===== config.mk =====
export PLATFORM = ihp-sg13g2
export DESIGN_NAME = jt7759_rom_bridge
export DESIGN_NICKNAME = d
export VERILOG_FILES = /design/src/rtl/jt7759_pkg.sv /design/src/rtl/jt7759_rom_line.sv /design/src/rtl/jt7759_rom_bridge.sv
export SDC_FILE = /design/constraint.sdc
export NUM_CORES = 1
export LEC_CHECK = 0
export BUFFER_PORTS_ARGS = -buffer_cell sg13g2_buf_2
export CORE_ASPECT_RATIO = 1.75
export CORE_MARGIN = 20
export CORE_UTILIZATION = 55
export DETAILED_ROUTE_END_ITERATION = 10
export PLACE_DENSITY = 0.77
export SETUP_SLACK_MARGIN = 0.15
export SLEW_MARGIN = 20
export SYNTH_ARGS = -nofsm -noshare
export SYNTH_HDL_FRONTEND = slang
export SYNTH_SLANG_ARGS = --single-unit
export TNS_END_PERCENT = 10

===== constraint.sdc =====
create_clock -name clk -period 1.3 [get_ports clk]
set_input_delay 0.13 -clock clk [delete_from_list [all_inputs] [get_ports clk]]
set_output_delay 0.13 -clock clk [all_outputs]
set_load 0.005 [all_outputs]

===== src/rtl/jt7759_pkg.sv =====
// Shared definitions for the jt7759 ROM bridge: address width, FSM encoding, byte-lane order.
package jt7759_pkg;

    localparam int ROM_AW = 17;

    // Even ROM byte lives in mem_dout[7:0], odd byte in [15:8]
    localparam logic LO_BYTE_FIRST = 1'b1;

    typedef enum logic [2:0] {
        ST_IDLE  = 3'b001,
        ST_FETCH = 3'b010,
        ST_FILL  = 3'b100
    } state_t;

endpackage


===== src/rtl/jt7759_rom_line.sv =====
// One cached line of 2**LW 16-bit words: word write port and combinational byte read mux.
module jt7759_rom_line
    import jt7759_pkg::*;
#(
    parameter int LW = 1
) (
    input  logic          clk,
    input  logic          rstn,
    input  logic          we,
    input  logic [LW-1:0] waddr,
    input  logic [15:0]   wdata,
    input  logic [LW:0]   raddr,
    output logic [7:0]    rdata
);

    localparam int WORDS = 2**LW;

    logic [WORDS-1:0][15:0] words;
    logic [15:0]            rword;
    logic                   sel_hi;

    always_ff @(posedge clk or negedge rstn) begin
        if (!rstn)   words        <= '0;
        else if (we) words[waddr] <= wdata;
    end

    assign rword  = words[raddr[LW:1]];
    assign sel_hi = (raddr[0] == LO_BYTE_FIRST);
    assign rdata  = sel_hi ? rword[15:8] : rword[7:0];

endmodule


===== src/rtl/jt7759_rom_bridge.sv =====
// Byte ROM responder for jt7759 backed by a 16-bit req/ack memory port with a one-line cache.
module jt7759_rom_bridge
    import jt7759_pkg::*;
#(
    parameter int            AW     = 22,
    parameter logic [AW-1:0] OFFSET = '0,
    parameter int            LW     = 1
) (
    input  logic              clk,
    input  logic              rstn,
    input  logic              inval,
    input  logic              rom_cs,
    input  logic [ROM_AW-1:0] rom_addr,
    output logic [7:0]        rom_data,
    output logic              rom_ok,
    output logic              mem_req,
    output logic [AW-1:0]     mem_addr,
    input  logic              mem_ack,
    input  logic [15:0]       mem_dout
);

    localparam int TW = ROM_AW - LW - 1;

    state_t        state, state_nxt;
    logic [TW-1:0] tag, req_tag;
    logic [LW-1:0] wcnt;
    logic          valid, inval_pend;
    logic          hit, ack, last, start, serve;
    logic [7:0]    line_byte;

    assign req_tag = rom_addr[ROM_AW-1:LW+1];
    assign hit     = valid && (tag == req_tag);
    assign ack     = mem_req && mem_ack;
    assign last    = &wcnt;
    assign serve   = rom_cs && hit && (state == ST_IDLE);

    jt7759_rom_line #(.LW(LW)) u_line (
        .clk   (clk),
        .rstn  (rstn),
        .we    (ack),
        .waddr (wcnt),
        .wdata (mem_dout),
        .raddr (rom_addr[LW:0]),
        .rdata (line_byte)
    );

    always_ff @(posedge clk or negedge rstn) begin
        if (!rstn) state <= ST_IDLE;
        else       state <= state_nxt;
    end

    always_comb begin
        state_nxt = state;
        start     = 1'b0;
        case (state)
            ST_IDLE: begin
                if (rom_cs && !hit) begin
                    start     = 1'b1;
                    state_nxt = ST_FETCH;
                end
            end
            ST_FETCH: if (ack && last) state_nxt = ST_FILL;
            ST_FILL:  state_nxt = ST_IDLE;
            default:  state_nxt = ST_IDLE;
        endcase
    end

    always_ff @(posedge clk or negedge rstn) begin
        if (!rstn) begin
            rom_ok     <= 1'b0;
            rom_data   <= '0;
            mem_req    <= 1'b0;
            mem_addr   <= '0;
            tag        <= '0;
            wcnt       <= '0;
            valid      <= 1'b0;
            inval_pend <= 1'b0;
        end else begin
            // Registered hit path: a fresh address can never see last cycle's rom_ok
            rom_ok <= serve;
            if (serve) rom_data <= line_byte;

            if (start) begin
                tag      <= req_tag;
                wcnt     <= '0;
                mem_req  <= 1'b1;
                mem_addr <= OFFSET + AW'({req_tag, {LW{1'b0}}});
            end else if (ack) begin
                if (last) begin
                    mem_req <= 1'b0;
                end else begin
                    wcnt     <= wcnt + LW'(1);
                    mem_addr <= mem_addr + AW'(1);
                end
            end

            // A fetch already in flight when inval arrives may hold pre-download data
            if (inval)                     valid <= 1'b0;
            else if (start)                valid <= 1'b0;
            else if (state == ST_FILL)     valid <= !inval_pend;

            if (inval && state == ST_FETCH) inval_pend <= 1'b1;
            else if (state == ST_FILL)      inval_pend <= 1'b0;
        end
    end

endmodule


# After elaboration in Yosys (flattened, before gate mapping)
# Index checks and enable logic that the tools add are counted.
dict set report totals {
  wordCells 65
  regBits 85
}
dict set report classes {
  n_lt_le_gt_ge 3
  n_addsub 2
  n_reduce_logical 17
  n_eq_ne 7
  mux 25
}
# op count
set ops {}
lappend ops {{22-bit 2-to-1 mux} 3}
lappend ops {{16-bit 2-to-1 mux} 3}
lappend ops {{32-bit bitwise mux} 1}
lappend ops {{22-bit by 1-bit adder with 22-bit output (second input constant)} 1}
lappend ops {{16-bit demux with 1-bit select} 1}
lappend ops {{15-bit == test} 1}
lappend ops {{1-bit 2-to-1 mux} 13}
lappend ops {{1-bit logical AND} 8}
lappend ops {{8-bit 2-to-1 mux} 1}
lappend ops {{3-bit 2-to-1 mux} 2}
lappend ops {{3-bit one-hot mux with 2 select lines} 1}
lappend ops {{2-bit AND reduction} 3}
lappend ops {{2-bit nonzero test} 3}
lappend ops {{1-bit by 2-bit less-than comparator with 1-bit output (second input constant)} 2}
lappend ops {{2-bit by 1-bit != test with 1-bit output (second input constant)} 2}
lappend ops {{3-bit by 1-bit == test with 1-bit output (second input constant)} 1}
lappend ops {{3-bit by 2-bit == test with 1-bit output (second input constant)} 1}
lappend ops {{3-bit == test (second input constant)} 1}
lappend ops {{3-bit nonzero test} 1}
lappend ops {{1-bit zero test} 2}
lappend ops {{2-bit != test (second input constant)} 1}
lappend ops {{1-bit adder (second input constant)} 1}
lappend ops {{1-bit >= comparator (second input constant)} 1}

# Depth between registers and ports, before layout
# Gate-level depths: netlist of run 1.
dict set report depth {
  word_depth 8
  depth_mapped 7
  ltp_nobuf 5
}

# Modules after synthesis
# Synthesis of run 1 repeated with hierarchy kept, for this count alone.
dict set report hier_totals {
  cells_unflattened 288
  hier_area_um2 7146.9
}
# mod instances cells_each area_each_um2
set modules_own_cells {}
lappend modules_own_cells {jt7759_rom_bridge 1 209 4566.8}
lappend modules_own_cells {jt7759_rom_line 1 79 2580.1}

# Worst setup path before layout of run 1
# OpenSTA, ideal clock, no wires.
dict set report synth_path {
  kind {flip-flop to flip-flop}
  startpoint {register tag[14]}
  endpoint {register mem_addr[2]}
  arrival_time_ps 1047
  stages_incl_launch_ff 8
  slack_ps 131
  t_required_ps 1178
  path_cell_list {dfrbpq_1 -> xnor2_1 -> nand4_1 -> nor4_1 -> nand2b_1 -> buf_8 -> buf_8 -> mux2_1}
}
dict set report synth_between {
  elab_chain_cells 8
  elab_cells_between_ends 10
  cone_classes {2 x eq/ne; 3 x mux; 5 x reduce/logical}
}
# item line
set synth_lines {}
lappend synth_lines {{start, declared} jt7759_rom_bridge.sv:25} ;# logic [TW-1:0] tag, req_tag;
lappend synth_lines {{start signal, assigned} jt7759_rom_bridge.sv:84} ;# tag <= req_tag;
lappend synth_lines {{15-bit == test (*)} jt7759_rom_bridge.sv:32} ;# assign hit = valid && (tag == req_tag);
lappend synth_lines {{1-bit logical AND (*)} jt7759_rom_bridge.sv:32}
lappend synth_lines {{1-bit zero test (*)} jt7759_rom_bridge.sv:57} ;# if (rom_cs && !hit) begin
lappend synth_lines {{1-bit logical AND (*)} jt7759_rom_bridge.sv:57}
lappend synth_lines {{1-bit 2-to-1 mux (*)} jt7759_rom_bridge.sv:57}
lappend synth_lines {{1-bit 2-to-1 mux (*)} jt7759_rom_bridge.sv:55} ;# case (state)
lappend synth_lines {{2-bit by 1-bit != test with 1-bit output (no source line) / 2-bit nonzero test (equally long branches)} n/a}
lappend synth_lines {{2-bit AND reduction (no source line)} n/a}
lappend synth_lines {{end signal, assigned} jt7759_rom_bridge.sv:87} ;# mem_addr <= OFFSET + AW'({req_tag, {LW{1'b0}}});
lappend synth_lines {{end signal, assigned} jt7759_rom_bridge.sv:93} ;# mem_addr <= mem_addr + AW'(1);
lappend synth_lines {{end, declared} jt7759_rom_bridge.sv:17} ;# output logic [AW-1:0] mem_addr,
# Every way passes the cells marked *; elsewhere a longest branch is shown, timed or not.
# A chain may end at the register's enable or synchronous reset.

# Final worst setup path of run 1
dict set report layout_path {
  startpoint {register tag[14]}
  endpoint {register mem_addr[7]}
}
# Same word-level chain as after synthesis.

==> results.txt, run 1 <==
- Clock tree synthesis found a total of 85 sinks.
- After Yosys synthesis, and, or, nand and nor cells account for 8.32% of the synthesized area.
- In the global route stage, overall resource usage came out at approximately 7.7%.
* Largest family of logic cells by synthesized area: multiplexers
* # Taps: 0
* Worst slew pin tran: 0.321 ns
- Worst clock skew on the final layout: just over 0.007 ns
- Setup violations remaining at the end of the flow were counted as 31.
* Cells along the critical path: xnor2_1 > nand4_1 > nor4_2 > nand2b_2 > buf_8 > buf_16 > mux2_1
* Post-synthesis compound-gate area fraction: under 10%
- Pre-antenna DRT Iters: 4
- Routed WL: 12.9 mm
- FF-to-FF Start: tag[14]
* Master of the slowest instance on the critical path: sg13g2_nand4_1
- Cells after DPL: 404
- The largest single stage delay on the critical path is around 0.22 ns.
* Slack of the critical path: -0.0354 ns
- Outcome: finished with violations
* Count of synthesis-stage warnings from yosys: 1
- Of the synthesized area, sequential elements account for 58.4%.
* Routed length on Metal4: 225 um
- Global-route wire length before repair: 20.0 mm
- Headroom to the max-slew limit came out at between 80 and 90%.
- Post-synth top area share: 58.4%
- Post-Syn Instances: 287
- The worst setup path is of the reg -> reg kind.
* Netlist cell types: 28
* Leading area contributor after synthesis: sg13g2_dfrbpq_1
- Layout Cell Area excl Fill: 9160 um2
- Power Density: between 1000 and 1500 nW/um2
- Synth-to-layout area growth: 28.5%
- Worst r2r dst: mem_addr[7]
- Maximum clock insertion buffer count: 2
- Placement-stage cell area: 8240 um2
- Critical path fanouts, max: 8
* Type of destination of the critical path: flop
* DRC violation total after the first TritonRoute iteration: a little over 100
- From bottom edge to top edge, the die measures 191 um.
* Count of inserted antenna diode cells: 0
- The finished layout holds 436 standard cells, fillers aside.
- Final total negative setup slack: -0.694 ns
- Broken down by cell family, the worst path's largest delay share belongs to simple AND/OR/NAND/NOR gates.
* Gp weighted congestion: 0.515
* Final hold violation count: 0
- Remaining antenna violation count after routing: 0
* Std-Cell Core Area: roughly 13000 um2
- Wire per inst: 29.6 um
- In this run the tool buffered the top-level ports with 69 buffer cells.
- Via density per instance: roughly 6
* Final period utilization: 103%
* Total clock buffers created by CTS: 17
- Max_cap viols: 0
- The count of final max-slew check failures came to 0.
- The root buffer cell chosen for the clock tree is sg13g2_buf_8.
- Count of standard-cell rows: 39
- Setup repair after global routing could not meet its margin everywhere.
- Clock transition at path regs: around 0.030 ns
- Final min period: approximately 1.3 ns
- Fraction of final layout cells with drive strength greater than 1: 28.9%
- Arrival time of the worst setup path: 1.51 ns
- Number of global-route vias before repair: 2846
- Area of the die: 24000 um2
- CTS built an H-tree with a depth of 4.
- Pins over their fanout limit: 1
- Number of top-level design ports: 70
- Synthesized-area fraction occupied by xor and xnor cells: 7.33%
- Peak clock frequency supported by timing: 749 MHz
- Data required time of the worst path: 1.47 ns
- Ranking of synthesized cells by area: sg13g2_dfrbpq_1 58%, sg13g2_mux2_1 18%, sg13g2_xnor2_1 5.9%
- Failing checks: fanout limit, setup timing
- Via count: 2625
- The net count of the finished layout is between 400 and 500.
- In this run the register-to-register setup slack is -0.04 ns.
- Averaged over all synthesized cells, the footprint is 24.8 um2.
* Latest clock arrival within the worst-skew pair: 0.29 ns
- Total gr overflow: 0
- Residual DRC: 0
- Static Leakage: 296 nW
- The number of buffers and inverters on the critical path is 2.
- TritonCTS clock tree: done
- Routed length on Metal3: 5.10 mm
* Wire length on Metal2: 7.60 mm
* Post-DP HPWL: just over 10 mm
* Multiplexer area fraction after synthesis: 22.1%
- Most instantiated flip-flop cell in the synthesis netlist: sg13g2_dfrbpq_1
- Cell area after technology mapping: approximately 7100 um2
- Synthesis produced a netlist with a net count of 325.
- Initial Utilization: 56.6%
- Horizontal die dimension: 126 um
- Cell count of the worst reg-to-reg path: 7
- The initial antenna violation count was 0.
* Fin Hold WS: around 0.036 ns
- STA classifies the critical path startpoint as a flop.
* Maximum resistive drop on vdd: 5.88 mV
- Post-layout util: between 70 and 80%
* Largest net degree at the start of global routing: 17
- In this run, synthesis produced a sequential element count of 85.
* Tightest Hold Check Type: in -> async
logic make-up after synthesis:
kind of cell,count (synthesis)
flip-flops,85
multiplexers,78
XOR/XNOR,36
AO/OA/AOI/OAI,8
AND/OR/NAND/NOR,61
buffers and inverters,19
stage by stage:
stage | setup WS [ns] | power [W]
2_1_floorplan | 0.165 | 0.00676
3_3_place_gp | -0.0230 | 0.00752
3_5_place_dp | -0.0629 | 0.00761
4_1_cts | -0.0347 | 0.0104
5_1_grt | -0.0990 | 0.0107
6_report | -0.0354 | 0.0103
worst max-delay path by stage:
stage,cells past startpoint,slack (ns),from,to
floorplan,7,0.16,tag[14],mem_addr[2]
global placement,8,-0.02,rom_addr[16],mem_addr[2]
detailed placement,8,-0.06,rom_addr[16],mem_addr[2]
CTS,8,-0.03,tag[12],tag[5]
global route,7,-0.1,tag[2],mem_addr[7]
finish,7,-0.04,tag[14],mem_addr[7]
layout make-up:
type / count / area [um2]
sequential: 85 / 4180
fill: 518 / 3430
multi-input combinational: 183 / 2810
timing repair buffer: 133 / 1330
clock buffer: 17 / 749
clock inverter: 11 / 59.9
inverter: 7 / 38.1
per-layer routing:
| metal | GRT usage [%] | vias to the layer above | share of wire, % |
|---|---|---|---|
| Metal4 | 0.176 | 0 | 1.7 |
| Metal5 | 0 | - | 0 |
| Metal3 | 10.8 | 39 | 39 |
| Metal2 | 21.3 | 1187 | 59 |
| Metal1 | - | 1399 | - |
power by group:
group          internal [W]  total [W]  switching [W]
Combinational       0.00143    0.00221       0.000783
Sequential          0.00499    0.00544       0.000457
Clock               0.00186    0.00267       0.000808
Total               0.00828     0.0103        0.00205
state kept, by name, summed over array words and instances, names as in the netlist, 3 cells and up:
register	cells
u_line.words	32
mem_addr	22
tag	15
rom_data	8
state	3
layout by cell type, fill, tap and decap left out, types with 2 or more instances in the layout:
cell type and instances:
sg13g2_buf_4 7, sg13g2_o21ai_1 3, sg13g2_nor2b_1 3, sg13g2_nor2_1 9
sg13g2_nand4_1 8, sg13g2_buf_16 19, sg13g2_nor3_2 3, sg13g2_mux4_1 8
sg13g2_dfrbpq_2 9, sg13g2_buf_8 4, sg13g2_xor2_1 7, sg13g2_nor4_2 2
sg13g2_and3_1 3, sg13g2_dfrbpq_1 76, sg13g2_buf_1 40, sg13g2_inv_1 18
sg13g2_nand2_1 10, sg13g2_nand3_1 11, sg13g2_xnor2_1 29, sg13g2_a21o_1 2
sg13g2_nor4_1 2, sg13g2_mux2_1 70, sg13g2_and2_1 3, sg13g2_and4_1 2
sg13g2_buf_2 79
cell usage after synthesis (2+ instances only):
library cell     number
sg13g2_xnor2_1       29
sg13g2_nor3_1         2
sg13g2_xor2_1         7
sg13g2_a21o_1         2
sg13g2_nand4_1        8
sg13g2_nor4_1         3
sg13g2_dfrbpq_1      85
sg13g2_a21oi_1        2
sg13g2_nand3_1       11
sg13g2_inv_1          7
sg13g2_mux2_1        70
sg13g2_nor3_2         2
sg13g2_buf_2          2
sg13g2_buf_8          4
sg13g2_mux4_1         8
sg13g2_and4_1         2
sg13g2_nand2_1       11
sg13g2_buf_1          6
sg13g2_o21ai_1        3
sg13g2_and2_1         3
sg13g2_nor2b_1        3
sg13g2_nor2_1         9
sg13g2_and3_1         3
worst register-to-register path, stage by stage (launching register included):
cell	delay (ns)
sg13g2_dfrbpq_2	0.19
sg13g2_xnor2_1	0.10
sg13g2_nand4_1	0.22
sg13g2_nor4_2	0.22
sg13g2_nand2b_2	0.16
sg13g2_buf_8	0.10
sg13g2_buf_16	0.08
sg13g2_mux2_1	0.15
repair_timing:
| item | 4_1_cts | 5_1_grt |
|---|---|---|
| pin swaps | 7 | 9 |
| endpoints found under the hold margin | 1 | 0 |
| hold buffers | 1 | 0 |
| gates resized for setup | 8 | 12 |
| endpoints found under the setup margin | 51 | 54 |
| setup buffers | 0 | 3 |
Power figures use the tool's default switching activity.
==> inputs of run 2 (changes only) <==
CORE_ASPECT_RATIO = unset   (was 1.75)
MAX_ROUTING_LAYER = Metal4   (was unset)
==> run 2 against run 1 <==
  * The run still ends with fanout limit, setup timing unresolved
  * Non-clock buffer count up 29
  * Clock power down 39%
  * Die area down 1.5%
  * Sequential power about the same
  * Power down 9.9%
  * Global-route usage up 2.8 points
  * Via count up 6.1%
  * Critical endpoint is now mem_addr[17]
  * Highest routed layer unchanged
==> results.txt, run 2 (synthesis gave the netlist of run 1 again) <==
* Outcome: finished with violations (unchanged)
- Failing checks: fanout limit, setup timing (unchanged).
- Setup slack of the most critical reg-to-reg path: -0.01 ns (was -0.04 ns)
- The via count of the first global-routing pass was 3014 (was 2846).
- The number of antenna cells inserted was 0 (unchanged).
* Routed length on Metal3: 5.52 mm (was 5.10 mm)
- Fraction of power consumed by the clock network: 17.4% (was 25.9%)
- The actual slew at the worst max-slew pin came to 0.360 ns (was 0.321 ns).
- Count of H-tree levels built during CTS: 4 (unchanged)
* Worst relative slew slack: 85.7% (was 87.2%)
- Worst r2r dst: mem_addr[17] (was mem_addr[7])
- Count of pins over their slew limit: 0 (unchanged)
- Power Density: 1000 nW/um2 (was 1130 nW/um2)
* Total gr overflow: 0 (unchanged)
* Layout filler cell count: 483 (was 518)
* Sw frac: 20.6% (was 19.8%)
* Synth-to-layout area growth: 30.1% (was 28.5%)
* Clock Root Buffer: sg13g2_buf_4 (was sg13g2_buf_8)
* TritonCTS clock tree: done (unchanged)
* Register with the most flip-flops: u_line.words (unchanged)
- The total core area came to 12400 um2 (was 12600 um2).
* Pins over their fanout limit: 1 (unchanged)
* Logic pwr share: 24.3% (was 21.4%)
- The global-route wire length before repair came to 20.1 mm (was 20.0 mm).
* Arrival time of the worst setup path: 1.53 ns (was 1.51 ns)
- Worst clock skew on the final layout: 0.00487 ns (was 0.00717 ns)
* Type of destination of the critical path: flop (unchanged)
- Count of cells along the worst hold path: 2
- The post-route clock period utilization came to 101% (was 103%).
- Via count: 2784 (was 2625)
- The start-to-end type of the worst setup path is reg -> reg (unchanged).
- The worst hold path begins at rom_addr[15].
- Pre-antenna DRT Iters: 4 (unchanged)
* Cells after DPL: 391 (was 404)
- Maximum resistive drop on vdd: 11.5 mV (was 5.88 mV)
* Floorplan die height: 154 um (was 191 um)
* Leading cell type in the layout, fill and taps excluded: sg13g2_buf_2 (unchanged)
- Initial Utilization: 57.4% (was 56.6%)
- Pre-CTS setup slack: -0.00498 ns (was -0.0629 ns)
- The residual antenna-violating net count after detailed routing is 0 (unchanged).
- The total CTS buffers is 17 (unchanged).
- The maximum clock path buffer count came to 2 (unchanged).
* Master of the slowest instance on the critical path: sg13g2_nor4_2 (was sg13g2_nand4_1)
- The total DRC errors in the routed layout was 0 (unchanged).
* DRC violation total after the first TritonRoute iteration: 157 (was 101)
- The site row count came to 29 (was 39).
* Worst hold endpoint: mem_addr[14]
- Int Power: 0.00739 W (was 0.00828 W)
* Max_cap viols: 0 (unchanged)
- Number of top-level design ports: 70 (unchanged)
- Biggest cell delay along the critical path: 0.23 ns (was 0.22 ns)
- Fraction of final layout cells with drive strength greater than 1: 26.5% (was 28.9%)
* Horizontal die dimension: 154 um (was 126 um)
- Clk sink count: 85 (unchanged)
- Sequential cell fraction of total power: 58.3% (was 52.7%)
* Wire per inst: 28.1 um (was 29.6 um)
- Cells along the critical path: nand3b_1 > buf_2 > nor4_2 > buf_1 > nand4_1 > xnor2_1 > and2_1 (was xnor2_1 > nand4_1 > nor4_2 > nand2b_2 > buf_8 > buf_16 > mux2_1).
- CP Launch Type: flop (unchanged)
- The worst-skew pair later-pin latency came to 0.34 ns (was 0.29 ns).
- The overall global routing resource usage came to 10.6% (was 7.74%).
- Registers with the most flip-flops: u_line.words: 32 flops, mem_addr: 22 flops, tag: 15 flops (unchanged)
- The pin count of the biggest net entering global routing was 17 (unchanged).
- RSZ-0062 raised after global routing: yes (unchanged).
* Number of flip-flops in the largest register: 32 (unchanged)
* Area of the die: 23700 um2 (was 24000 um2)
* # Taps: 0 (unchanged)
- Final hold violation count: 0 (unchanged)
* Data required time of the worst path: 1.53 ns (was 1.47 ns)
* NetSw: 0.00192 W (was 0.00205 W)
- Slack of the critical path: -0.00951 ns (was -0.0354 ns)
* Post-layout util: 74.7% (was 72.8%)
- The clock input transition at the sequential cells of the worst setup and hold paths came to 0.04 ns (was 0.03 ns).
- The path depth of the worst reg2reg path was 7 (unchanged).
- Static Leakage: 280 nW (was 296 nW)
- Total design power: 0.00931 W (was 0.0103 W)
- The post-layout instance count excluding filler cells was 465 (was 436).
* Number of port buffers: 69 (unchanged)
- Most frequent cells in the layout: 83 x sg13g2_buf_2, 78 x sg13g2_dfrbpq_1, 70 x sg13g2_mux2_1 (was 79 x sg13g2_buf_2, 76 x sg13g2_dfrbpq_1, 70 x sg13g2_mux2_1).
- Peak clock frequency supported by timing: 764 MHz (was 749 MHz)
* Via density per instance: 5.99 (was 6.02)
- The sum of routed wire length over all layers is 13.1 mm (was 12.9 mm).
- Nets@finish: 494 (was 465)
* FF-to-FF Start: last (was tag[14])
- Initial antenna violation count: 0 (unchanged)
- Tightest Hold Check Type: in -> reg (was in -> async)
* Gp weighted congestion: 0.659 (was 0.515)
* Critical path fanouts, max: 4 (was 8)
* Post-DP HPWL: 9.56 mm (was 10.2 mm)
* Final min period: 1.31 ns (was 1.34 ns)
- Count of endpoints failing setup in the final report: 2 (was 31)
- Routed length on Metal4: 381 um (was 225 um)
* Wire length on Metal2: 7.19 mm (was 7.60 mm)
-- run 2: cell count changes in the layout (fill, tap and decap cells not counted), sizes merged --
cell	previous run	this run
dlygate4sd3	1	34
buf	149	145
-- run 2: how the worst max path moves through the flow --
stage,start,to,slack [ns],cells past startpoint
finish,last,mem_addr[17],-0.01,7
global route,last,mem_addr[19],-0.11,7
CTS,tag[12],mem_addr[13],0.03,7
detailed placement,rom_addr[9],mem_addr[13],-0.005,8
global placement,rom_addr[11],tag[13],0.02,8
floorplan,tag[14],mem_addr[2],0.16,7
-- run 2: final cells by class --
cell class / count / area [um2] / share of cell area (%)
Clock buffer: 17 / 392 / 4.23
Clock inverter: 11 / 59.9 / 0.646
Sequential cell: 85 / 4180 / 45.0
Inverter: 7 / 38.1 / 0.411
Multi-Input combinational cell: 183 / 2810 / 30.3
Timing Repair Buffer: 162 / 1800 / 19.4
-- run 2: power groups by stage --
stage               sequential (W)  clock (W)  combinational, W
finish                     0.00543    0.00162           0.00226
global route               0.00551    0.00176           0.00243
CTS                        0.00542    0.00164           0.00221
detailed placement         0.00545          0           0.00212
global placement           0.00541          0           0.00207
floorplan                  0.00534          0           0.00143
-- run 2: repair_timing --
item / 4_1_cts / 5_1_grt
gates resized for setup: 2 / 15
setup endpoints to repair: 50 / 59
pin swaps: 4 / 11
hold endpoints to repair: 45 / 6
setup buffers: 2 / 10
hold buffers: 30 / 4
-- run 2: per-layer routing --
metal / track usage (%) / vias to the layer above / part of all wire, %
Metal1: - / 1451 / -
Metal3: 11.4 / 54 / 42
Metal5: - / - / 0
Metal4: 0 / 0 / 2.9
Metal2: 20.0 / 1279 / 55
-- run 2: through the flow --
| step | area [um2] | setup TNS [ns] | hold WS, ns |
|---|---|---|---|
| after floorplan | 7140 | 0 | 0.189 |
| after global placement | 8120 | 0 | 0.274 |
| after detailed placement | 8120 | -0.00571 | 0.275 |
| after CTS | 9080 | 0 | 0.00144 |
| after global routing | 9270 | -0.755 | 0.00429 |
| final | 9270 | -0.0184 | 0.0270 |
-- run 2: worst max-delay path, delay by kind of cell (launching register included) --
kind                   cells  cell delay [ns]
XOR/XNOR                   1             0.11
flip-flops                 1             0.18
buffers and inverters      2             0.28
AND/OR/NAND/NOR            4             0.63
